This design was run with modified .lib files in place of the original ASAP7 PDK's. Gate delays, capacitances and power were changed (see the excerpt below), so these are not the results of the original ASAP7. The PDK's .lef, .gds and wire RC files are unchanged.

==> src/rtl/spi_adc_sequencer.sv <==
// SPI ADC read sequencer. Each transaction drives chip select low, waits a setup
// delay, sends one command byte and, if any read bytes were requested, waits a
// T6 turnaround delay. It then clocks in up to three read bytes, waits a CS hold
// delay, and finally presents the assembled read word for one cycle.
// All outputs are registered; they are computed from the next state so that
// each output lines up with the state it belongs to.
module spi_adc_sequencer #(
    parameter logic [7:0] TX_FILL = 8'h00
) (
    input  logic        clock_i,
    input  logic        reset_n_i,
    input  logic        start_i,
    input  logic        abort_i,
    input  logic [7:0]  cmd_i,
    input  logic [1:0]  nrx_i,
    output logic        busy_o,
    output logic        cs_n_o,
    output logic        byte_start_o,
    output logic [7:0]  byte_tx_o,
    input  logic        byte_done_i,
    input  logic [7:0]  byte_rx_i,
    output logic        delay_en_o,
    input  logic        delay_done_i,
    output logic [23:0] data_o,
    output logic        data_valid_o
);

    typedef enum logic [3:0] {
        IDLE      = 4'd0,
        CS_SETUP  = 4'd1,
        SEND_CMD  = 4'd2,
        WAIT_CMD  = 4'd3,
        T6        = 4'd4,
        READ_BYTE = 4'd5,
        WAIT_BYTE = 4'd6,
        CS_HOLD   = 4'd7,
        DONE      = 4'd8
    } state_t;

    state_t      state_r;
    state_t      state_nxt_s;
    logic [7:0]  cmd_r;
    logic [7:0]  cmd_nxt_s;
    logic [1:0]  nrx_r;
    logic [1:0]  nrx_nxt_s;
    logic [1:0]  cnt_r;
    logic [1:0]  cnt_nxt_s;
    logic [1:0]  cnt_inc_s;
    logic [23:0] data_r;
    logic [23:0] data_nxt_s;

    logic        busy_nxt_s;
    logic        cs_n_nxt_s;
    logic        byte_start_nxt_s;
    logic [7:0]  byte_tx_nxt_s;
    logic        delay_en_nxt_s;
    logic        data_valid_nxt_s;

    assign cnt_inc_s = cnt_r + 2'd1;

    // Next-state and datapath: abort wins over every transition, start is only seen in IDLE
    always_comb begin
        state_nxt_s = state_r;
        cmd_nxt_s   = cmd_r;
        nrx_nxt_s   = nrx_r;
        cnt_nxt_s   = cnt_r;
        data_nxt_s  = data_r;
        if ((state_r != IDLE) && abort_i) begin
            state_nxt_s = IDLE;
        end else begin
            case (state_r)
                IDLE: begin
                    if (start_i) begin
                        state_nxt_s = CS_SETUP;
                        cmd_nxt_s   = cmd_i;
                        nrx_nxt_s   = nrx_i;
                        cnt_nxt_s   = 2'd0;
                        data_nxt_s  = 24'd0;
                    end else begin
                        state_nxt_s = IDLE;
                    end
                end
                CS_SETUP: begin
                    if (delay_done_i) begin
                        state_nxt_s = SEND_CMD;
                    end else begin
                        state_nxt_s = CS_SETUP;
                    end
                end
                SEND_CMD: state_nxt_s = WAIT_CMD;
                WAIT_CMD: begin
                    if (byte_done_i) begin
                        if (nrx_r == 2'd0) begin
                            state_nxt_s = CS_HOLD;
                        end else begin
                            state_nxt_s = T6;
                        end
                    end else begin
                        state_nxt_s = WAIT_CMD;
                    end
                end
                T6: begin
                    if (delay_done_i) begin
                        state_nxt_s = READ_BYTE;
                    end else begin
                        state_nxt_s = T6;
                    end
                end
                READ_BYTE: state_nxt_s = WAIT_BYTE;
                WAIT_BYTE: begin
                    if (byte_done_i) begin
                        data_nxt_s = {data_r[15:0], byte_rx_i};
                        cnt_nxt_s  = cnt_inc_s;
                        if (cnt_inc_s == nrx_r) begin
                            state_nxt_s = CS_HOLD;
                        end else begin
                            state_nxt_s = READ_BYTE;
                        end
                    end else begin
                        state_nxt_s = WAIT_BYTE;
                    end
                end
                CS_HOLD: begin
                    if (delay_done_i) begin
                        state_nxt_s = DONE;
                    end else begin
                        state_nxt_s = CS_HOLD;
                    end
                end
                DONE:    state_nxt_s = IDLE;
                default: state_nxt_s = IDLE;
            endcase
        end
    end

    // Output decode from the next state so the registered outputs track the state register
    always_comb begin
        busy_nxt_s       = (state_nxt_s != IDLE);
        cs_n_nxt_s       = (state_nxt_s == IDLE) || (state_nxt_s == DONE);
        delay_en_nxt_s   = (state_nxt_s == CS_SETUP) || (state_nxt_s == T6) ||
                           (state_nxt_s == CS_HOLD);
        byte_start_nxt_s = (state_nxt_s == SEND_CMD) || (state_nxt_s == READ_BYTE);
        data_valid_nxt_s = (state_nxt_s == DONE);
        byte_tx_nxt_s    = byte_tx_o;
        case (state_nxt_s)
            SEND_CMD:  byte_tx_nxt_s = cmd_nxt_s;
            READ_BYTE: byte_tx_nxt_s = TX_FILL;
            default:   byte_tx_nxt_s = byte_tx_o;
        endcase
    end

    // State, latched transaction parameters and registered outputs
    always_ff @(posedge clock_i or negedge reset_n_i) begin
        if (!reset_n_i) begin
            state_r      <= IDLE;
            cmd_r        <= 8'd0;
            nrx_r        <= 2'd0;
            cnt_r        <= 2'd0;
            data_r       <= 24'd0;
            busy_o       <= 1'b0;
            cs_n_o       <= 1'b1;
            byte_start_o <= 1'b0;
            byte_tx_o    <= 8'd0;
            delay_en_o   <= 1'b0;
            data_valid_o <= 1'b0;
        end else begin
            state_r      <= state_nxt_s;
            cmd_r        <= cmd_nxt_s;
            nrx_r        <= nrx_nxt_s;
            cnt_r        <= cnt_nxt_s;
            data_r       <= data_nxt_s;
            busy_o       <= busy_nxt_s;
            cs_n_o       <= cs_n_nxt_s;
            byte_start_o <= byte_start_nxt_s;
            byte_tx_o    <= byte_tx_nxt_s;
            delay_en_o   <= delay_en_nxt_s;
            data_valid_o <= data_valid_nxt_s;
        end
    end

    assign data_o = data_r;

endmodule
==> config.mk <==
export PLATFORM = asap7
export DESIGN_NAME = spi_adc_sequencer
export DESIGN_NICKNAME = d
export VERILOG_FILES = /design/src/rtl/spi_adc_sequencer.sv
export SDC_FILE = /design/constraint.sdc
export NUM_CORES = 1
export LEC_CHECK = 0
export BC_NLDM_LIB_FILES = /design/modified/asap7sc7p5t_AO_RVT_FF_nldm_211120.lib /design/modified/asap7sc7p5t_INVBUF_RVT_FF_nldm_220122.lib /design/modified/asap7sc7p5t_OA_RVT_FF_nldm_211120.lib /design/modified/asap7sc7p5t_SIMPLE_RVT_FF_nldm_211120.lib /design/modified/asap7sc7p5t_SEQ_RVT_FF_nldm_220123.lib
export BUFFER_PORTS_ARGS = -buffer_cell BUFx2_ASAP7_75t_R
export CAP_MARGIN = 30
export CORE_MARGIN = 2
export CORE_UTILIZATION = 40
export CORNER = BC
export CTS_CLUSTER_DIAMETER = 25
export DETAILED_ROUTE_END_ITERATION = 16
export PLACE_DENSITY = 0.68
export SYNTH_ARGS = -nofsm -noshare
export SYNTH_HDL_FRONTEND = slang
export SYNTH_SLANG_ARGS = --single-unit
==> constraint.sdc <==
# times in ps, capacitances in fF
create_clock -name clock_i -period 270 [get_ports clock_i]
set_input_delay 13.5 -clock clock_i [delete_from_list [all_inputs] [get_ports clock_i]]
set_output_delay 13.5 -clock clock_i [all_outputs]
set_load 10 [all_outputs]
==> asap7_excerpts/config.mk <==
# Excerpt of asap7/config.mk
# The design's config.mk overrides what is set with ?=.
export DONT_USE_CELLS          = *x1p*_ASAP7* *xp*_ASAP7*
export DONT_USE_CELLS          += SDF* ICG*
export IO_PLACER_H             ?= M4
export IO_PLACER_V             ?= M5
export PLACE_DENSITY ?= 0.60
export MIN_ROUTING_LAYER       ?= M2
export MIN_CLK_ROUTING_LAYER   ?= M4
export MAX_ROUTING_LAYER       ?= M7
==> asap7_excerpts/tech.lef <==
# Excerpt of asap7/lef/asap7_tech_1x_201209.lef
LAYER M1
  TYPE ROUTING ;
  DIRECTION VERTICAL ;
  PITCH 0.036 ;
  WIDTH 0.018 ;
END M1
LAYER M2
  TYPE ROUTING ;
  DIRECTION HORIZONTAL ;
  WIDTH 0.018 ;
  PITCH 0.045 0.036 ;
END M2
LAYER M3
  TYPE ROUTING ;
  DIRECTION VERTICAL ;
  PITCH 0.036 ;
  WIDTH 0.018 ;
END M3
LAYER M4
  TYPE ROUTING ;
  DIRECTION HORIZONTAL ;
  PITCH 0.048 ;
  WIDTH 0.024 ;
END M4
LAYER M5
  TYPE ROUTING ;
  DIRECTION VERTICAL ;
  PITCH 0.048 ;
  WIDTH 0.024 ;
END M5
LAYER M6
  TYPE ROUTING ;
  DIRECTION HORIZONTAL ;
  PITCH 0.064 ;
  WIDTH 0.032 ;
END M6
LAYER M7
  TYPE ROUTING ;
  DIRECTION VERTICAL ;
  PITCH 0.064 ;
  WIDTH 0.032 ;
  TYPE ROUTING ;
  DIRECTION VERTICAL ;
END M7
# Excerpt of asap7/lef/asap7sc7p5t_28_R_1x_220121a.lef
SITE asap7sc7p5t
  CLASS CORE ;
  SIZE 0.054 BY 0.270 ;
END asap7sc7p5t
==> asap7_excerpts/setRC.tcl <==
# Excerpt of asap7/setRC.tcl
# kohm/um and fF/um, for estimates until the routed wires are extracted.
set_layer_rc -layer M2 -resistance 4.62311E-02 -capacitance 1.84542E-01
set_layer_rc -layer M3 -resistance 3.63251E-02 -capacitance 1.53955E-01
set_layer_rc -layer M4 -resistance 2.03083E-02 -capacitance 1.89434E-01
set_layer_rc -layer M5 -resistance 1.93005E-02 -capacitance 1.71593E-01
set_layer_rc -layer M6 -resistance 1.18619E-02 -capacitance 1.76146E-01
set_layer_rc -layer M7 -resistance 1.25311E-02 -capacitance 1.47030E-01
set_wire_rc -signal -resistance 3.23151E-02 -capacitance 1.73323E-01
set_wire_rc -clock -resistance 5.13971E-02 -capacitance 1.44549E-01
==> asap7_excerpts/modified/cells.lib <==
/* modified .lib (not the original values) */
/* An excerpt, not the whole library; the values are the modified ones that the flow read. Cells:
   for some kinds of gate, the type with the most instances after synthesis of run 1. It also covers
   part of the worst setup path after layout of run 1. Some of that path's arcs have their delay
   table, with only the index points near the path's slews and loads. The other tables are samples,
   cut to their first index points. Units and nominal conditions, the same in each file, are given
   once. Other cells, attributes and tables are omitted. */
/* /design/modified/asap7sc7p5t_AO_RVT_FF_nldm_211120.lib (modified) */
library (asap7sc7p5t_AO_RVT_FF_nldm_211120) {
  delay_model : table_lookup;
  capacitive_load_unit (1,ff);
  leakage_power_unit : "1pW";
  time_unit : "1ps";
  voltage_unit : "1V";
  input_threshold_pct_fall : 50;
  input_threshold_pct_rise : 50;
  nom_voltage : 0.77;
  output_threshold_pct_fall : 50;
  output_threshold_pct_rise : 50;
  slew_lower_threshold_pct_fall : 10;
  slew_lower_threshold_pct_rise : 10;
  slew_upper_threshold_pct_fall : 90;
  slew_upper_threshold_pct_rise : 90;
  lu_table_template (delay_template_7x7_x1) {
    variable_1 : input_net_transition;
    variable_2 : total_output_net_capacitance;
  }
  power_lut_template (power_template_7x7_x1) {
    variable_1 : input_transition_time;
    variable_2 : total_output_net_capacitance;
  }
  cell (AO21x2_ASAP7_75t_R) {
    area : 0.10206;
    pin (Y) {
      direction : output;
      function : "(A1 * A2) + (B)";
      timing () {
        related_pin : "A2";
        timing_sense : positive_unate;
        timing_type : combinational;
        cell_fall (delay_template_7x7_x1) {
          index_1 ("5, 10, 20");
          index_2 ("1.44, 2.88");
          values ( \
            "18.7424, 21.5108", \
            "20.2287, 22.9979", \
            "23.6404, 26.3723" \
          );
        }
      }
    }
    pin (A1) {
      direction : input;
      capacitance : 0.464726;
    }
    pin (A2) {
      direction : input;
      capacitance : 0.476668;
    }
    pin (B) {
      direction : input;
      capacitance : 0.476858;
    }
  }
  cell (AO22x1_ASAP7_75t_R) {
    area : 0.13122;
    leakage_power () {
      value : 49.5955;
    }
    pin (Y) {
      direction : output;
      function : "(A1 * A2) + (B1 * B2)";
      internal_power () {
        related_pin : "B2";
        when : "(!A1 * !A2 * B1)";
        rise_power (power_template_7x7_x1) {
          index_1 ("5, 10");
          index_2 ("0.72, 1.44");
          values ( \
            "0.129607, 0.134906", \
            "0.125209, 0.1302" \
          );
        }
      }
    }
    pin (A1) {
      direction : input;
      capacitance : 0.311341;
    }
    pin (A2) {
      direction : input;
      capacitance : 0.33832;
    }
    pin (B1) {
      direction : input;
      capacitance : 0.329614;
    }
    pin (B2) {
      direction : input;
      capacitance : 0.349597;
    }
  }
}
/* /design/modified/asap7sc7p5t_INVBUF_RVT_FF_nldm_220122.lib (modified) */
library (asap7sc7p5t_INVBUF_RVT_FF_nldm_211120) {
  lu_table_template (delay_template_7x7_x1) {
    variable_1 : input_net_transition;
    variable_2 : total_output_net_capacitance;
  }
  power_lut_template (power_template_7x7_x1) {
    variable_1 : input_transition_time;
    variable_2 : total_output_net_capacitance;
  }
  cell (BUFx2_ASAP7_75t_R) {
    area : 0.0729;
    leakage_power () {
      value : 45.2289;
    }
    pin (Y) {
      direction : output;
      function : "A";
    }
    pin (A) {
      direction : input;
      capacitance : 0.588583;
    }
  }
  cell (BUFx3_ASAP7_75t_R) {
    area : 0.08748;
    pin (Y) {
      direction : output;
      function : "A";
      timing () {
        related_pin : "A";
        timing_sense : positive_unate;
        timing_type : combinational;
        cell_fall (delay_template_7x7_x1) {
          index_1 ("20, 40, 80");
          index_2 ("1.44, 2.88, 5.76");
          values ( \
            "15.8611, 17.3724, 19.9242", \
            "20.1695, 21.8019, 24.4669", \
            "26.2427, 28.0106, 30.8273" \
          );
        }
      }
    }
    pin (A) {
      direction : input;
      capacitance : 0.707383;
    }
  }
  cell (INVx1_ASAP7_75t_R) {
    area : 0.04374;
    leakage_power () {
      value : 13.3726;
    }
    pin (Y) {
      direction : output;
      function : "!A";
      timing () {
        related_pin : "A";
        timing_sense : negative_unate;
        timing_type : combinational;
        cell_rise (delay_template_7x7_x1) {
          index_1 ("5, 10");
          index_2 ("0.72, 1.44");
          values ( \
            "4.58177, 6.32393", \
            "5.88563, 7.80744" \
          );
        }
      }
      internal_power () {
        related_pin : "A";
        rise_power (power_template_7x7_x1) {
          index_1 ("5, 10, 20");
          index_2 ("0.72, 1.44");
          values ( \
            "0.240416, 0.247606", \
            "0.231479, 0.235806", \
            "0.234601, 0.236291" \
          );
        }
      }
    }
    pin (A) {
      direction : input;
      capacitance : 0.512787;
    }
  }
}
/* /design/modified/asap7sc7p5t_OA_RVT_FF_nldm_211120.lib (modified) */
library (asap7sc7p5t_OA_RVT_FF_nldm_211120) {
  lu_table_template (delay_template_7x7_x1) {
    variable_1 : input_net_transition;
    variable_2 : total_output_net_capacitance;
  }
  cell (OA21x2_ASAP7_75t_R) {
    area : 0.10206;
    leakage_power () {
      value : 89.9787;
    }
    pin (Y) {
      direction : output;
      function : "(A1 * B) + (A2 * B)";
    }
    pin (A1) {
      direction : input;
      capacitance : 0.494686;
    }
    pin (A2) {
      direction : input;
      capacitance : 0.518792;
    }
    pin (B) {
      direction : input;
      capacitance : 0.509057;
    }
  }
  cell (OA31x2_ASAP7_75t_R) {
    area : 0.2187;
    pin (Y) {
      direction : output;
      function : "(A1 * B1) + (A2 * B1) + (A3 * B1)";
      timing () {
        related_pin : "A3";
        timing_sense : positive_unate;
        timing_type : combinational;
        cell_fall (delay_template_7x7_x1) {
          index_1 ("5, 10, 20");
          index_2 ("1.44, 2.88");
          values ( \
            "24.8781, 28.6707", \
            "26.7555, 30.5411", \
            "30.8727, 34.6436" \
          );
        }
      }
    }
    pin (A1) {
      direction : input;
      capacitance : 0.781487;
    }
    pin (A2) {
      direction : input;
      capacitance : 0.784933;
    }
    pin (A3) {
      direction : input;
      capacitance : 0.926952;
    }
    pin (B1) {
      direction : input;
      capacitance : 0.444931;
    }
  }
}
/* /design/modified/asap7sc7p5t_SIMPLE_RVT_FF_nldm_211120.lib (modified) */
library (asap7sc7p5t_SIMPLE_RVT_FF_nldm_250407) {
  lu_table_template (delay_template_7x7) {
    variable_1 : input_net_transition;
    variable_2 : total_output_net_capacitance;
  }
  cell (AND2x4_ASAP7_75t_R) {
    area : 0.1458;
    pin (Y) {
      direction : output;
      function : "(A * B)";
      timing () {
        related_pin : "B";
        timing_sense : positive_unate;
        timing_type : combinational;
        cell_fall (delay_template_7x7) {
          index_1 ("10, 20");
          index_2 ("2.88, 5.76");
          values ( \
            "17.4686, 20.0405", \
            "21.0949, 23.6666" \
          );
        }
      }
    }
    pin (A) {
      direction : input;
      capacitance : 0.846218;
    }
    pin (B) {
      direction : input;
      capacitance : 0.815475;
    }
  }
  cell (AND3x1_ASAP7_75t_R) {
    area : 0.08748;
    cell_leakage_power : 30.9515;
    leakage_power () {
      value : 30.9515;
    }
    pin (Y) {
      direction : output;
      function : "(A * B * C)";
    }
    pin (A) {
      direction : input;
      capacitance : 0.489991;
    }
    pin (B) {
      direction : input;
      capacitance : 0.459335;
    }
    pin (C) {
      direction : input;
      capacitance : 0.484063;
    }
  }
  cell (NAND2x1_ASAP7_75t_R) {
    area : 0.08748;
    cell_leakage_power : 56.9578;
    leakage_power () {
      value : 56.9578;
    }
    pin (Y) {
      direction : output;
      function : "(!A) + (!B)";
      timing () {
        related_pin : "A";
        timing_sense : negative_unate;
        timing_type : combinational;
        cell_rise (delay_template_7x7) {
          index_1 ("5, 10, 20");
          index_2 ("0.72, 1.44, 2.88");
          values ( \
            "9.38348, 11.8062, 16.5157", \
            "11.3667, 13.8039, 18.5454", \
            "14.8761, 17.776, 22.7044" \
          );
        }
      }
    }
    pin (A) {
      direction : input;
      capacitance : 1.12214;
    }
    pin (B) {
      direction : input;
      capacitance : 1.12377;
    }
  }
  cell (NOR2x1_ASAP7_75t_R) {
    area : 0.08748;
    cell_leakage_power : 35.7809;
    leakage_power () {
      value : 35.7809;
    }
    pin (Y) {
      direction : output;
      function : "(!A * !B)";
      timing () {
        related_pin : "A";
        timing_sense : negative_unate;
        timing_type : combinational;
        cell_rise (delay_template_7x7) {
          index_1 ("5, 10, 20");
          index_2 ("0.72, 1.44");
          values ( \
            "7.75681, 9.91643", \
            "9.1501, 11.3786", \
            "10.9451, 13.6021" \
          );
        }
      }
    }
    pin (A) {
      direction : input;
      capacitance : 0.740819;
    }
    pin (B) {
      direction : input;
      capacitance : 0.750849;
    }
  }
  cell (OR2x2_ASAP7_75t_R) {
    area : 0.08748;
    cell_leakage_power : 69.4194;
    leakage_power () {
      value : 69.4194;
    }
    pin (Y) {
      direction : output;
      function : "(A) + (B)";
    }
    pin (A) {
      direction : input;
      capacitance : 0.459295;
    }
    pin (B) {
      direction : input;
      capacitance : 0.457634;
    }
  }
  cell (OR5x1_ASAP7_75t_R) {
    area : 0.11664;
    pin (Y) {
      direction : output;
      function : "(A) + (B) + (C) + (D) + (E)";
      timing () {
        related_pin : "E";
        timing_sense : positive_unate;
        timing_type : combinational;
        cell_fall (delay_template_7x7) {
          index_1 ("5, 10");
          index_2 ("1.44, 2.88");
          values ( \
            "47.1694, 54.1756", \
            "48.2951, 55.3161" \
          );
        }
      }
    }
    pin (A) {
      direction : input;
      capacitance : 0.453872;
    }
    pin (B) {
      direction : input;
      capacitance : 0.417982;
    }
    pin (C) {
      direction : input;
      capacitance : 0.416379;
    }
    pin (D) {
      direction : input;
      capacitance : 0.416704;
    }
    pin (E) {
      direction : input;
      capacitance : 0.449319;
    }
  }
  cell (TIEHIx1_ASAP7_75t_R) {
    area : 0.04374;
    cell_leakage_power : 0.415126;
    leakage_power () {
      value : 0.415126;
    }
    pin (H) {
      direction : output;
      function : "1";
    }
  }
  cell (XNOR2x2_ASAP7_75t_R) {
    area : 0.16038;
    cell_leakage_power : 77.1825;
    leakage_power () {
      value : 77.1825;
    }
    pin (Y) {
      direction : output;
      function : "(A * B) + (!A * !B)";
      timing () {
        related_pin : "A";
        timing_sense : non_unate;
        timing_type : combinational;
        cell_rise (delay_template_7x7) {
          index_1 ("5, 10");
          index_2 ("1.44, 2.88");
          values ( \
            "25.5044, 28.2933", \
            "26.9256, 29.7211" \
          );
        }
      }
    }
    pin (A) {
      direction : input;
      capacitance : 0.876614;
    }
    pin (B) {
      direction : input;
      capacitance : 0.821615;
    }
  }
}
/* /design/modified/asap7sc7p5t_SEQ_RVT_FF_nldm_220123.lib (modified) */
library (asap7sc7p5t_SEQ_RVT_FF_nldm_220123) {
  lu_table_template (delay_template_7x7) {
    variable_1 : input_net_transition;
    variable_2 : total_output_net_capacitance;
  }
  power_lut_template (passive_power_template_7x1) {
    variable_1 : input_transition_time;
  }
  cell (DFFASRHQNx1_ASAP7_75t_R) {
    area : 0.37908;
    leakage_power () {
      value : 123.936;
    }
    pin (QN) {
      direction : output;
      function : "IQN";
      timing () {
        related_pin : "CLK";
        timing_sense : non_unate;
        timing_type : rising_edge;
        cell_fall (delay_template_7x7) {
          index_1 ("20, 40, 80");
          index_2 ("1.44, 2.88");
          values ( \
            "62.2357, 71.0277", \
            "67.9998, 76.779", \
            "75.6562, 84.4404" \
          );
        }
      }
    }
    pin (CLK) {
      direction : input;
      capacitance : 0.362269;
      internal_power () {
        when : "(!D * !RESETN * !SETN * !QN)";
        rise_power (passive_power_template_7x1) {
          index_1 ("5, 10, 20");
          values ( \
            "0.46161, 0.454931, 0.448461" \
          );
        }
      }
    }
    pin (D) {
      direction : input;
      capacitance : 0.448869;
    }
    pin (RESETN) {
      direction : input;
      capacitance : 0.578094;
    }
    pin (SETN) {
      direction : input;
      capacitance : 0.838411;
    }
    ff (IQN,IQNN) {
      clear : "!SETN";
      clocked_on : "CLK";
      next_state : "!D";
      preset : "!RESETN";
    }
  }
}
(results with the modified .lib)
; ---- Word-level counts from Yosys, hierarchy flattened
; Cells that the tools add are included.
[totals]
reg_bits = 53
output_inout_bits = 37
[classes]
n_addsub = 1
n_reduce_logical = 14
eq_ne = 16
bitwise_logic = 1
n_mux = 20
[op_table]
columns = op, count
row1 = 24-bit 2-to-1 mux, 2
row2 = 24-bit case mux with 2 select lines, 1
row3 = 4-bit case mux with 8 select lines, 1
row4 = 4-bit by 3-bit == test with 1-bit output (second input constant), 7
row5 = 8-bit 2-to-1 mux, 3
row6 = 4-bit 2-to-1 mux, 4
row7 = 8-bit case mux with 2 select lines, 1
row8 = 4-bit by 2-bit == test with 1-bit output (second input constant), 3
row9 = 2-bit 2-to-1 mux, 5
row10 = 4-bit by 1-bit == test with 1-bit output (second input constant), 2
row11 = 4-bit zero test, 2
row12 = 4-bit nonzero test, 2
row13 = 4-bit == test (second input constant), 1
row14 = 1-bit logical OR, 4
row15 = 2-bit inequality test (second input constant), 2
row16 = 2-bit case mux with 2 select lines, 1
row17 = 4-bit AND reduction, 1
row18 = 2-bit nonzero test, 2
row19 = 3-bit AND reduction, 1
row20 = 2-bit by 1-bit adder with 2-bit output (second input constant), 1
row21 = 2-bit == test, 1
row22 = 2-bit zero test, 1
row23 = 1-bit 2-to-1 mux, 2
row24 = 1-bit logical AND, 1
row25 = 1-bit inverter, 1

; ---- Longest topological paths before layout
; Gate-level depths: netlist of run 1.
[logic_depth]
depth_word = 9
depth_mapped = 8
depth_no_buf = 6

; ---- Worst setup path before layout of run 1
; No wires, ideal clock.
[synth_timing]
path_kind = register to register
start = register, netlist name data_valid_o
end = register byte_tx_o[0]
path_buffers = 2
t_required_ps = 249.6
synth_period_minus_slack_ps = 263.6
path_slack_ps = 6.4
path_stages_with_launch = 9
arrival_ps = 243.2
path_cell_list = DFFASRHQNx1 -> INVx1 -> OR4x1 -> BUFx2 -> NAND2x1 -> OA31x2 -> BUFx3 -> AO21x1 -> AO21x2
[synth_rtl]
columns = element, line
row1 = to (signal assigned), 175  ; byte_tx_o <= byte_tx_nxt_s;
row2 = to (decl), 19  ; output logic [7:0] byte_tx_o,

; ---- Worst setup path after layout of run 1
[layout_timing]
start = register state_r[0]
end = register byte_tx_o[7]
[layout_via]
elab_chain_len = 5
word_cells_on_any_way = 18
cone_classes = 9 x eq/ne / 5 x mux / 4 x reduce/logical
[layout_lines]
columns = element, line
row1 = from (decl), 40  ; state_t state_r;
row2 = from (signal assigned), 167  ; state_r <= state_nxt_s;
row3 = "4-bit by 3-bit == test with 1-bit output, or another cell as far along", 71  ; case (state_r)
row4 = 4-bit case mux with 8 select lines or 1-bit logical AND (tied branches), "71, 68"
row5 = 4-bit 2-to-1 mux, 68  ; if ((state_r != IDLE) && abort_i) begin
row6 = 4-bit by 3-bit == test with 1-bit output or 4-bit by 2-bit == test with 1-bit output (tied branches), 145  ; case (state_nxt_s)
row7 = 8-bit case mux with 2 select lines or 2-bit nonzero test (tied branches), n/a
; Several ways; a longest one is shown, not always the timed one.
; A chain may end at the register's enable or synchronous reset.

; ---- Use of the excerpt's cells after synthesis of run 1
[synth_cell_usage]
columns = cell_type, count, total_area_um2
row1 = INVx1, 53, 2.318
row2 = DFFASRHQNx1, 52, 19.712
row3 = AO22x1, 24, 3.149
row4 = OA21x2, 17, 1.735
row5 = AND3x1, 17, 1.487
row6 = OR2x2, 11, 0.962
row7 = BUFx2, 11, 0.802
row8 = AO21x2, 9, 0.919
row9 = NAND2x1, 5, 0.437
row10 = NOR2x1, 5, 0.437
row11 = OA31x2, 2, 0.437
row12 = OR5x1, 2, 0.233
row13 = BUFx3, 2, 0.175
row14 = XNOR2x2, 1, 0.160
row15 = AND2x4, 1, 0.146
row16 = TIEHIx1, 1, 0.044
row17 = types not in the excerpt (14), 48, 5.220
row18 = total, 261, 38.375

; ---- Worst setup path after layout of run 1, arc by arc
; With extracted wires. A load is pins plus wire; the timer also models wire resistance, so a delay can differ from the table's value at that load.
[layout_launch]
path_kind = register to register
launch_clk_at_ps = 38.3
[layout_path_arcs]
columns = cell_type, pins, edges, input_wire_delay_ps, input_transition_ps, load_cap_fF, arc_delay_ps
row1 = DFFASRHQNx1, CLK->QN, rise->fall, 0.0, 28.9, 1.66, 66.0
row2 = OR2x2, A->Y, fall->fall, 0.2, 28.5, 1.72, 29.9
row3 = OA31x2, A3->Y, fall->fall, 0.1, 12.4, 2.56, 30.6
row4 = AND2x4, B->Y, fall->fall, 0.1, 19.1, 1.27, 19.3
row5 = OR5x1, E->Y, fall->fall, 0.1, 6.2, 2.25, 51.3
row6 = BUFx3, A->Y, fall->fall, 0.2, 27.1, 3.17, 19.1
row7 = OA21x2, A2->Y, fall->fall, 0.4, 9.0, 0.63, 25.0
row8 = AO21x2, A2->Y, fall->fall, 0.1, 9.0, 0.63, 18.4
[layout_path_end]
arrival_ps = 299.2
t_required_ps = 303.8
path_slack_ps = 4.6

(results with the modified .lib)
==> metrics.yaml, run 1 <==
synthesis:
  syn-instance-count: 261
  ys_seq_area_share_pct: 51.4
  syn_area_um2: 38.4
  ys_seq_elements: 52
  yosys_warnings: 1
  postSynthAreaPerCell_um2: 0.147
  synth_cell_types: 30
sta:
  hold_viol_final: 0
  worst_pin_slew_ps: 119
  rsz0062_at_grt: "true"
  slew_violations: 0
  fmax_mhz: 3770
  slew-limit-headroom_pct: 62.7
  holdWs_ps: 2.09
  fin_skew_ps: 4.51
  post-route-period-util_pct: 98.3
  setup_viol: 0
  period_needed_ps: 265
place:
  portBuffers: 60
  dpl.hpwl_um: 597
  gp_congestion: 0.554
hold_path:
  hold_path_depth: 3
  worstHoldStart: "cmd_i[6]"
  min_to: "cmd_r[6]"
  min_path_type: "in2reg"
pwr:
  p_clk_share_pct: 9.7
  p_leak_nw: 15.5
  swShare_pct: 35.1
  cellPowerDensity_nw_per_um2: 28400
  p_int_uw: 961
  vdd_ir_drop_max_mv: 8.41
  power_frac_seq_pct: 32.7
  combPwrFrac_pct: 57.6
  p_switching_uw: 520
run_status:
  status: "finished, final reports clean"
die:
  rows: 35
  initial_utilization_pct: 41.8
  fp.dieArea_um2: 190
  fp.dieW_um: 13.8
  coreArea_um2: 91.9
  pin_count: 61
  die_y_um: 13.8
routing:
  avgViaCountPerCell: 5.81
  dr_total_vias: 2911
  ant_nets: 0
  wl_per_cell_um: 1.62
  drt_first_iter_violations: 69
  drc: 0
  wl_um: 814
  first_pass_iters: 3
global_routing:
  grt_max_degree: 52
  grt_pass1_wl_mm: 1.34
  first_global_vias: 2747
  grt_overflow: 0
  grt.total_usage_pct: 5.21
clocking:
  root_buffer: "BUFx2"
  clock_path_buffers: 2
  cts_tree: "done"
  cts_sinks: 52
  cts.clk_slew.worst_paths_ps: 29
  clock_latency_ps: 38
  numCtsBuffers: 5
  h-tree-depth: 2
setup_path:
  arrival_ps: 299
  r2r.worst_path.cells: 7
  start_kind: "flip-flop"
  timing.rr.start: "state_r[0]"
  r2r-end: "byte_tx_o[7]"
  cp-end-kind: "flip-flop"
  crit_required_ps: 304
  crit_type: "reg2reg"
  startpoint: "state_r[0]"
  critPathMaxFanout: 5
  r2r_slack_ps: 5
final_layout:
  antenna_cells: 0
  fin_util_pct: 56.7
  areaGrowthSynthToFinish_pct: 35.7
  drive_above_1_share_pct: 42.5
  final_nets: 454
  n_fill_cell: 530
job:
  drv_cap: 0
-- worst max-delay path, stage by stage (launching register included) --
cell and delay [ps]:
DFFASRHQNx1 66, OR2x2 30, OA31x2 31, AND2x4 19, OR5x1 51, BUFx3 19
OA21x2 25, AO21x2 18
-- synthesized netlist by cell type, drive strengths merged --
master	number	area (um2)
AOI22	1	0.146
AND2	9	0.846
AND3	17	1.49
BUF	13	0.977
NOR3	2	0.321
AO21	24	2.23
NAND2	5	0.437
AO22	24	3.15
AO32	1	0.117
TIEHI	1	0.0437
INV	53	2.32
NOR2	5	0.437
AOI21	4	0.467
XOR2	1	0.160
OR5	2	0.233
OA31	2	0.437
AND4	1	0.102
NAND3	1	0.160
OR4	1	0.102
OR3	2	0.175
AND5	10	1.34
DFFASRHQN	52	19.7
XNOR2	1	0.160
OAI21	1	0.117
OR2	11	0.962
OA21	17	1.74
-- how the worst max path moves through the flow --
stage / to / slack (ps) / cells after the start
floorplan: byte_tx_o[0] / 6 / 8
global placement: byte_tx_o[5] / 8 / 7
global route: byte_tx_o[1] / -2 / 7
detailed placement: byte_tx_o[7] / 6 / 7
CTS: byte_tx_o[7] / 0.4 / 7
finish: byte_tx_o[7] / 5 / 7
-- cell type report --
| cell class | count | area, um2 | area share, % |
|---|---|---|---|
| Clock buffer | 7 | 0.802 | 1.54 |
| Clock inverter | 1 | 0.0875 | 0.168 |
| Inverter | 53 | 2.32 | 4.45 |
| Multi-Input combinational cell | 142 | 15.4 | 29.5 |
| Sequential cell | 52 | 19.7 | 37.8 |
| Tap cell | 70 | 2.04 | 3.92 |
| Tie cell | 52 | 2.27 | 4.37 |
| Timing Repair Buffer | 124 | 9.46 | 18.2 |
-- metal layers --
layer / share of wire, % / track usage (%) / routed length (um) / vias to the layer above
M7: 0 / 0 / 0 / -
M6: 0 / 0 / 0 / 0
M5: 5.2 / 1.85 / 42 / 0
M4: 6.6 / 1.56 / 54 / 46
M3: 51 / 10.9 / 413 / 139
M2: 37 / 11.0 / 302 / 1560
M1: - / - / - / 1166
-- power groups by stage --
stage          Sequential (mW)  Clock (mW)  Combinational (mW)
2_1_floorplan            0.501           0               0.662
3_3_place_gp             0.496           0               0.819
3_5_place_dp             0.496           0               0.826
4_1_cts                  0.486       0.145               0.837
5_1_grt                  0.488       0.154               0.893
6_report                 0.484       0.144               0.853
-- flip-flops by register name (all words and copies together) (netlist names) --
name	cells
data_o	24
byte_tx_o	8
cmd_r	8
state_r	3
cnt_r	2
nrx_r	2
busy_o	1
byte_start_o	1
cs_n_o	1
data_valid_o	1
delay_en_o	1
-- layout by cell type, fill, tap and decap left out, drive strengths merged, types with 2 or more instances in the layout --
master,instances
OA21,17
AOI21,4
AO21,24
NAND2,5
OR5,2
AND5,10
OR2,11
BUF,131
OA31,2
AO22,24
NOR3,2
AND2,9
NOR2,5
INV,54
AND3,17
TIEHI,52
DFFASRHQN,52
OR3,2
-- kinds of logic after synthesis --
kind of cell / after synthesis / share of synthesized area [%]
AO/OA/AOI/OAI: 74 / 21.9
AND/OR/NAND/NOR: 66 / 17.2
XOR/XNOR: 2 / 0.836
buffers and inverters: 66 / 8.59
flip-flops: 52 / 51.4
other: 1 / 0.114
-- what timing repair did --
item	CTS	global route
setup buffers	0	5
resized for setup	0	1
endpoints found under the setup margin	0	8
endpoints found under the hold margin	63	8
hold buffers	31	8
-- per-stage QoR --
stage | instance area (um2) | power [mW] | TNS (ps) | setup slack, ps | instances
after global placement | 47.9 | 1.31 | 0 | 8.21 | 449
after detailed placement | 47.9 | 1.32 | 0 | 5.71 | 449
final | 52.1 | 1.48 | 0 | 4.57 | 501
after CTS | 51.0 | 1.47 | 0 | 0.362 | 488
after global routing | 52.1 | 1.53 | -11.3 | -2.26 | 501
after floorplan | 40.6 | 1.16 | 0 | 6.39 | 312
No activity file was read; power rests on OpenSTA's default activity.
==> inputs of run 2 (changes only) <==
--- a/config.mk
+++ b/config.mk
@@ -7,11 +7,13 @@
 export LEC_CHECK = 0
 export BC_NLDM_LIB_FILES = /design/modified/asap7sc7p5t_AO_RVT_FF_nldm_211120.lib /design/modified/asap7sc7p5t_INVBUF_RVT_FF_nldm_220122.lib /design/modified/asap7sc7p5t_OA_RVT_FF_nldm_211120.lib /design/modified/asap7sc7p5t_SIMPLE_RVT_FF_nldm_211120.lib /design/modified/asap7sc7p5t_SEQ_RVT_FF_nldm_220123.lib
 export BUFFER_PORTS_ARGS = -buffer_cell BUFx2_ASAP7_75t_R
-export CAP_MARGIN = 30
+export CAP_MARGIN = 20
 export CORE_MARGIN = 2
 export CORE_UTILIZATION = 40
 export CORNER = BC
+export CTS_BUF_LIST = BUFx4_ASAP7_75t_R BUFx8_ASAP7_75t_R
 export CTS_CLUSTER_DIAMETER = 25
+export CTS_CLUSTER_SIZE = 10
 export DETAILED_ROUTE_END_ITERATION = 16
 export PLACE_DENSITY = 0.68
 export SYNTH_ARGS = -nofsm -noshare
(results with the modified .lib)
==> metrics.yaml, run 2 (same netlist as run 1, synthesis figures left out) <==
run_status:
  status: "finished, final reports clean"
routing:
  wl_um: 802  # -1.5%
  drc: 0  # unchanged
  dr_total_vias: 2880  # -1.1%
  wl_per_cell_um: 1.63  # +0.33%
  avgViaCountPerCell: 5.85  # +0.74%
  first_pass_iters: 2  # -1
  ant_nets: 0  # unchanged
  drt_first_iter_violations: 68  # -1.4%
final_layout:
  final_nets: 445  # -2.0%
  areaGrowthSynthToFinish_pct: 33.5
  final_design_area_no_fill_um2: 51.2  # -1.6%
  final_common_cell: "BUFx2"
  fin_util_pct: 55.8  # -0.92 points
  largest_reg_flops: 24  # unchanged
  antenna_cells: 0  # unchanged
  drive_above_1_share_pct: 41.2  # -1.2 points
  final_cell_mix: "90 x BUFx2, 53 x INVx1, 52 x DFFASRHQNx1, 52 x TIEHIx1"
clocking:
  clock_path_buffers: 2  # unchanged
  cts_tree: "done"
  numCtsBuffers: 5  # unchanged
  clock_latency_ps: 40  # about the same
  cts_resized: 0  # unchanged
  h-tree-depth: 2  # unchanged
  root_buffer: "BUFx4"
  cts.clk_slew.worst_paths_ps: 18  # -11 ps
  cts_sinks: 52  # unchanged
sta:
  post-route-period-util_pct: 97.8  # -0.52 points
  setup_viol: 0  # unchanged
  fmax_mhz: 3790  # +0.53%
  hold_viol_final: 0  # unchanged
  fin_skew_ps: 2.94  # -1.57 ps
  period_needed_ps: 264  # -1.39 ps
  worst_slack_ps: 5.96  # +1.39 ps
  worst_pin_slew_ps: 120  # +0.546 ps
  slew-limit-headroom_pct: 62.5  # -0.17 points
  slew_violations: 0  # unchanged
  fin_setup_tns_ps: 0  # unchanged
pwr:
  power_frac_seq_pct: 33.3  # +0.6 points
  p_leak_nw: 15.1  # -2.2%
  swShare_pct: 35.4  # +0.27 points
  cellPowerDensity_nw_per_um2: 28500  # +0.17%
  p_switching_uw: 517  # -0.69%
  p_clk_share_pct: 8.7  # -1.0 points
  vdd_ir_drop_max_mv: 7.50  # -11%
  p_int_uw: 943  # -1.9%
  combPwrFrac_pct: 58.0  # +0.4 points
die:
  rows: 35  # unchanged
  pin_count: 61  # unchanged
  initial_utilization_pct: 41.8  # unchanged
  die_y_um: 13.8  # unchanged
  coreArea_um2: 91.9  # unchanged
  fp.dieW_um: 13.8  # unchanged
  fp.dieArea_um2: 190  # unchanged
setup_path:
  start_kind: "flip-flop"
  arrival_ps: 298  # about the same
  timing.rr.start: "state_r[0]"
  cp_top_family: "simple AND/OR/NAND/NOR gates"
  worstPathCellList: "OR2x2 -> OA31x2 -> AND2x2 -> OR5x1 -> BUFx3 -> OA21x2 -> AO21x2"
  crit_buf_inv: 1  # unchanged
  critPathMaxFanout: 5  # unchanged
  cp-end-kind: "flip-flop"
  cp_slowest_stage_delay_ps: 63  # -3 ps
  cp_slowest_cell: "DFFASRHQNx1"
  cp.depth: 7  # unchanged
  r2r.worst_path.cells: 7  # unchanged
  crit_required_ps: 304  # about the same
  crit_type: "reg2reg"
  startpoint: "state_r[0]"
place:
  place_area_um2: 47.9  # unchanged
  dpl.hpwl_um: 597  # unchanged
  portBuffers: 60  # unchanged
  gp_congestion: 0.554  # unchanged
  dpl_worst_slack_ps: 5.71  # unchanged
global_routing:
  grt_pass1_wl_mm: 1.33  # -0.52%
  first_global_vias: 2731  # -0.58%
  grt_overflow: 0  # unchanged
  grt.total_usage_pct: 5.17  # -0.046 points
  grt_max_degree: 52  # unchanged
hold_path:
  min_path_type: "in2reg"
  hold_path_depth: 5  # +2
  worstHoldStart: "nrx_i[0]"
job:
  drv_cap: 0  # unchanged
==> run 2: path summary, 6_finish.rpt <==
| check | to | slack (ps) |
|---|---|---|
| setup / recovery | byte_tx_o[7] | 6 |
| hold / removal | nrx_r[0] | 0.2 |
| setup reg to reg | byte_tx_o[7] | 6 |
| hold reg to reg | data_o[22] | 56 |
| max in group asynchronous | cmd_r[2] | 204 |
| min in group asynchronous | cs_n_o | 5 |
==> run 2: power groups by stage <==
stage / logic [mW] / clock network [mW] / registers, mW
final: 0.846 / 0.128 / 0.486
after global placement: 0.819 / 0 / 0.496
after CTS: 0.835 / 0.130 / 0.487
after floorplan: 0.662 / 0 / 0.501
after detailed placement: 0.826 / 0 / 0.496
after global routing: 0.886 / 0.138 / 0.488
==> run 2: through the flow <==
stage,power [mW],hold slack (ps),std cells
2_1_floorplan,1.16,-22.4,312
3_3_place_gp,1.31,23.4,449
3_5_place_dp,1.32,23.6,449
4_1_cts,1.45,0.170,486
5_1_grt,1.51,0.162,492
6_report,1.46,0.190,492
==> run 2: cell type report <==
| cell class | count | area (um2) |
|---|---|---|
| flip-flops and latches | 52 | 19.7 |
| fillers | 530 | 40.6 |
| clock buffers | 5 | 0.510 |
| tie cells | 52 | 2.27 |
| repair buffers | 115 | 8.81 |
| multi-input cells | 142 | 15.3 |
| inverters | 53 | 2.32 |
| clock inverters | 3 | 0.248 |
| well taps | 70 | 2.04 |
==> run 2: metal layers <==
metal / GRT usage, % / routed length (um)
M2: 11.0 / 305
M3: 10.9 / 402
M4: 1.44 / 51
M5: 1.78 / 42
M6: 0 / 0
M7: 0 / 0
==> run 2: repair_timing <==
action,CTS,global route
setup endpoints to repair,0,8
endpoints found under the hold margin,63,1
setup buffers,0,5
hold buffers,29,1
==> run 2: worst min-delay path, cell delays in order <==
cell     delay, ps
BUFx2           10
BUFx2           11
BUFx2           11
NOR2x1           7
AOI21x1          6
==> inputs of run 3 (changes only) <==
--- a/config.mk
+++ b/config.mk
@@ -5,17 +5,18 @@
 export SDC_FILE = /design/constraint.sdc
 export NUM_CORES = 1
 export LEC_CHECK = 0
+export ABC_AREA = 1
 export BC_NLDM_LIB_FILES = /design/modified/asap7sc7p5t_AO_RVT_FF_nldm_211120.lib /design/modified/asap7sc7p5t_INVBUF_RVT_FF_nldm_220122.lib /design/modified/asap7sc7p5t_OA_RVT_FF_nldm_211120.lib /design/modified/asap7sc7p5t_SIMPLE_RVT_FF_nldm_211120.lib /design/modified/asap7sc7p5t_SEQ_RVT_FF_nldm_220123.lib
 export BUFFER_PORTS_ARGS = -buffer_cell BUFx2_ASAP7_75t_R
 export CAP_MARGIN = 20
 export CORE_MARGIN = 2
-export CORE_UTILIZATION = 40
+export CORE_UTILIZATION = 52
 export CORNER = BC
 export CTS_BUF_LIST = BUFx4_ASAP7_75t_R BUFx8_ASAP7_75t_R
 export CTS_CLUSTER_DIAMETER = 25
 export CTS_CLUSTER_SIZE = 10
 export DETAILED_ROUTE_END_ITERATION = 16
-export PLACE_DENSITY = 0.68
+export PLACE_DENSITY = 0.83
 export SYNTH_ARGS = -nofsm -noshare
 export SYNTH_HDL_FRONTEND = slang
 export SYNTH_SLANG_ARGS = --single-unit
(results with the modified .lib)
==> metrics.yaml, run 3 <==
sta:
  slew_violations: 0  # unchanged
  slew-limit-headroom_pct: 60.4  # -2.1 points
  period_needed_ps: 260  # -4.47 ps
  worst_pin_slew_ps: 127  # +6.69 ps
  fin_setup_tns_ps: 0  # unchanged
  post-route-period-util_pct: 96.1  # -1.7 points
  hold_viol_final: 0  # unchanged
  holdWs_ps: 1.85  # +1.66 ps
  setup_viol: 0  # unchanged
  worst_slack_ps: 10.4  # +4.47 ps
  rsz0062_at_grt: "false"
  fmax_mhz: 3850  # +1.7%
  fin_skew_ps: 2.52  # -0.419 ps
place:
  gp_congestion: 0.589  # +6.3%
  dpl_worst_slack_ps: 10.1  # +4.35 ps
  dpl.hpwl_um: 596  # -0.10%
  place_inst: 462  # +2.9%
  portBuffers: 60  # unchanged
final_layout:
  drive_above_1_share_pct: 33.7  # -7.5 points
  register_area_um2: 19.7  # unchanged
  largest_reg_flops: 24  # unchanged
  final_nets: 480  # +7.9%
  final_common_cell: "BUFx2"
  final_cell_mix: "110 x BUFx2, 96 x INVx1, 52 x DFFASRHQNx1, 52 x TIEHIx1, 28 x AOI22x1"
  antenna_cells: 0  # unchanged
  n_fill_cell: 410  # -23%
  multiInputGateArea_um2: 15.2  # -1.0%
  finalNonFillerCells: 521  # +5.9%
  areaGrowthSynthToFinish_pct: 31.0
synthesis:
  syn_area_um2: 40.6  # +5.9%
  yosys-top-cells-area: "DFFASRHQNx1 48%, INVx1 10%, AOI22x1 10%, AOI21x1 6.6%, NOR2x1 5.2%"
  synth_cell_types: 23  # -23%
  synth_top_area_share_pct: 48.5  # -2.9 points
  postSynthAreaPerCell_um2: 0.139  # -5.6%
  synth_ff_type: "DFFASRHQNx1"
  ys_seq_elements: 52  # unchanged
  yosysMostFrequentCell: "INVx1"
  synth_async_sr_flop_share_pct: 100  # unchanged
  ys_seq_area_share_pct: 48.5  # -2.9 points
  syn-instance-count: 293  # +12%
  yosys_warnings: 1  # unchanged
  ys_top_cells_by_count: "95 x INVx1, 52 x DFFASRHQNx1, 28 x AOI22x1"
  synth_top_area_cell: "DFFASRHQNx1"
setup_path:
  worstPathCellList: "INVx2 -> NOR2x1 -> AND2x4 -> AOI21x1 -> NAND2x1 -> AOI21x1 -> NOR3x2 -> BUFx3 -> AOI21x1 -> INVx1 -> AOI21x1"
  crit_required_ps: 292  # -13 ps
  critPathMaxFanout: 9  # +4
  cp-end-kind: "flip-flop"
  crit_top_cell: "AOI21x1"
  crit_type: "reg2reg"
  cp_slowest_cell: "DFFASRHQNx1"
  cp_slowest_stage_delay_ps: 79  # +16 ps
  arrival_ps: 281  # -17 ps
  start_kind: "flip-flop"
hold_path:
  min_path_type: "in2reg"
global_routing:
  grt.total_usage_pct: 6.10  # +0.94 points
  grt_pass1_wl_mm: 1.34  # +0.75%
  grt_overflow: 0  # unchanged
  first_global_vias: 2799  # +2.5%
  grt_max_degree: 52  # unchanged
clocking:
  cts.clk_slew.worst_paths_ps: 17  # -2 ps
  root_buffer: "BUFx4"
  cts_resized: 0  # unchanged
  numCtsBuffers: 5  # unchanged
  clock_path_buffers: 2  # unchanged
  clock_latency_ps: 39  # about the same
  h-tree-depth: 2  # unchanged
  cts_tree: "done"
  cts_sinks: 52  # unchanged
routing:
  drt_first_iter_violations: 171  # +150%
  route.m3.wl_um: 442  # +10%
  m2_length_um: 262  # -14%
  drc: 0  # unchanged
  dr_total_vias: 2881  # +0.035%
  wl_um: 822  # +2.5%
  highest_layer: "M5"
  m4_length_um: 79  # +55%
  wl_per_cell_um: 1.58  # -3.2%
  ant_nets: 0  # unchanged
  first_pass_iters: 3  # +1
  avgViaCountPerCell: 5.53  # -5.5%
job:
  drv_cap: 0  # unchanged
die:
  fp.dieArea_um2: 165  # -13%
  coreArea_um2: 75.6  # -18%
  initial_utilization_pct: 53.8  # +12 points
  fp.dieW_um: 12.8  # -6.9%
  die_y_um: 12.8  # -6.9%
  pin_count: 61  # unchanged
  rows: 32  # -8.6%
pwr:
  p_leak_nw: 15.8  # +4.7%
  vdd_ir_drop_max_mv: 5.63  # -25%
  cellPowerDensity_nw_per_um2: 24800  # -13%
run_status:
  status: "finished, final reports clean"
run 3: area by class of cell:
class,count,share of cell area (%)
repair buffers,117,16.4
flip-flops and latches,52,37.0
clock inverters,3,0.411
tie cells,52,4.27
well taps,64,3.50
inverters,104,8.95
clock buffers,5,0.958
multi-input cells,124,28.5
run 3: final timing paths:
path / endpoint / start / slack (ps) / depth (start not counted)
worst max-delay path: byte_tx_o[0] / state_r[1] / 10 / 11
worst min-delay path: cmd_r[5] / cmd_i[5] / 2 / 5
worst max register to register: byte_tx_o[0] / state_r[1] / 10 / 11
worst min register to register: data_o[17] / data_o[17] / 53 / 3
max in group asynchronous: cmd_r[2] / reset_n_i / 203 / 6
min in group asynchronous: cs_n_o / reset_n_i / 5 / 6
run 3: metal layers:
layer	vias up	GRT usage, %
M6	0	0
M5	0	1.97
M4	42	2.04
M3	168	13.2
M7	-	0
M1	1136	-
M2	1535	12.3
run 3: repair_timing:
item | 4_1_cts | 5_1_grt
hold buffers | 45 | 5
endpoints found under the hold margin | 73 | 5
endpoints found under the setup margin | 0 | 6
setup buffers | 0 | 1
run 3: cell families (layout without fill, tap and decap cells):
family	after synthesis	after routing	share of synthesized area (%)
XOR/XNOR	1	1	0.395
buffers and inverters	116	229	14.1
AO/OA/AOI/OAI	61	61	18.8
flip-flops	52	52	48.5
AND/OR/NAND/NOR	62	62	18.1
other	1	52	0.108
run 3: worst max-delay path: cells and delay by family, from the launching register on:
family	cells	cell delay [ps]
buffers and inverters	3	45
flip-flops	1	79
AND/OR/NAND/NOR	4	62
AO/OA/AOI/OAI	4	53
run 3: power breakdown:
group          leakage [nW]  total [mW]  internal (mW)  switching (mW)
Clock                 0.258       0.126         0.0491          0.0765
Combinational          12.0       0.703          0.257           0.447
Sequential             3.61       0.490          0.452          0.0379
Total                  15.8        1.32          0.758           0.561
run 3: stage by stage:
stage	instance area [um2]	power (mW)	util, %
after floorplan	42.9	1.09	-
after CTS	52.8	1.32	69.9
final	53.3	1.32	70.5
after global routing	53.3	1.37	70.5
after detailed placement	48.8	1.18	64.6
after global placement	48.8	1.17	64.6
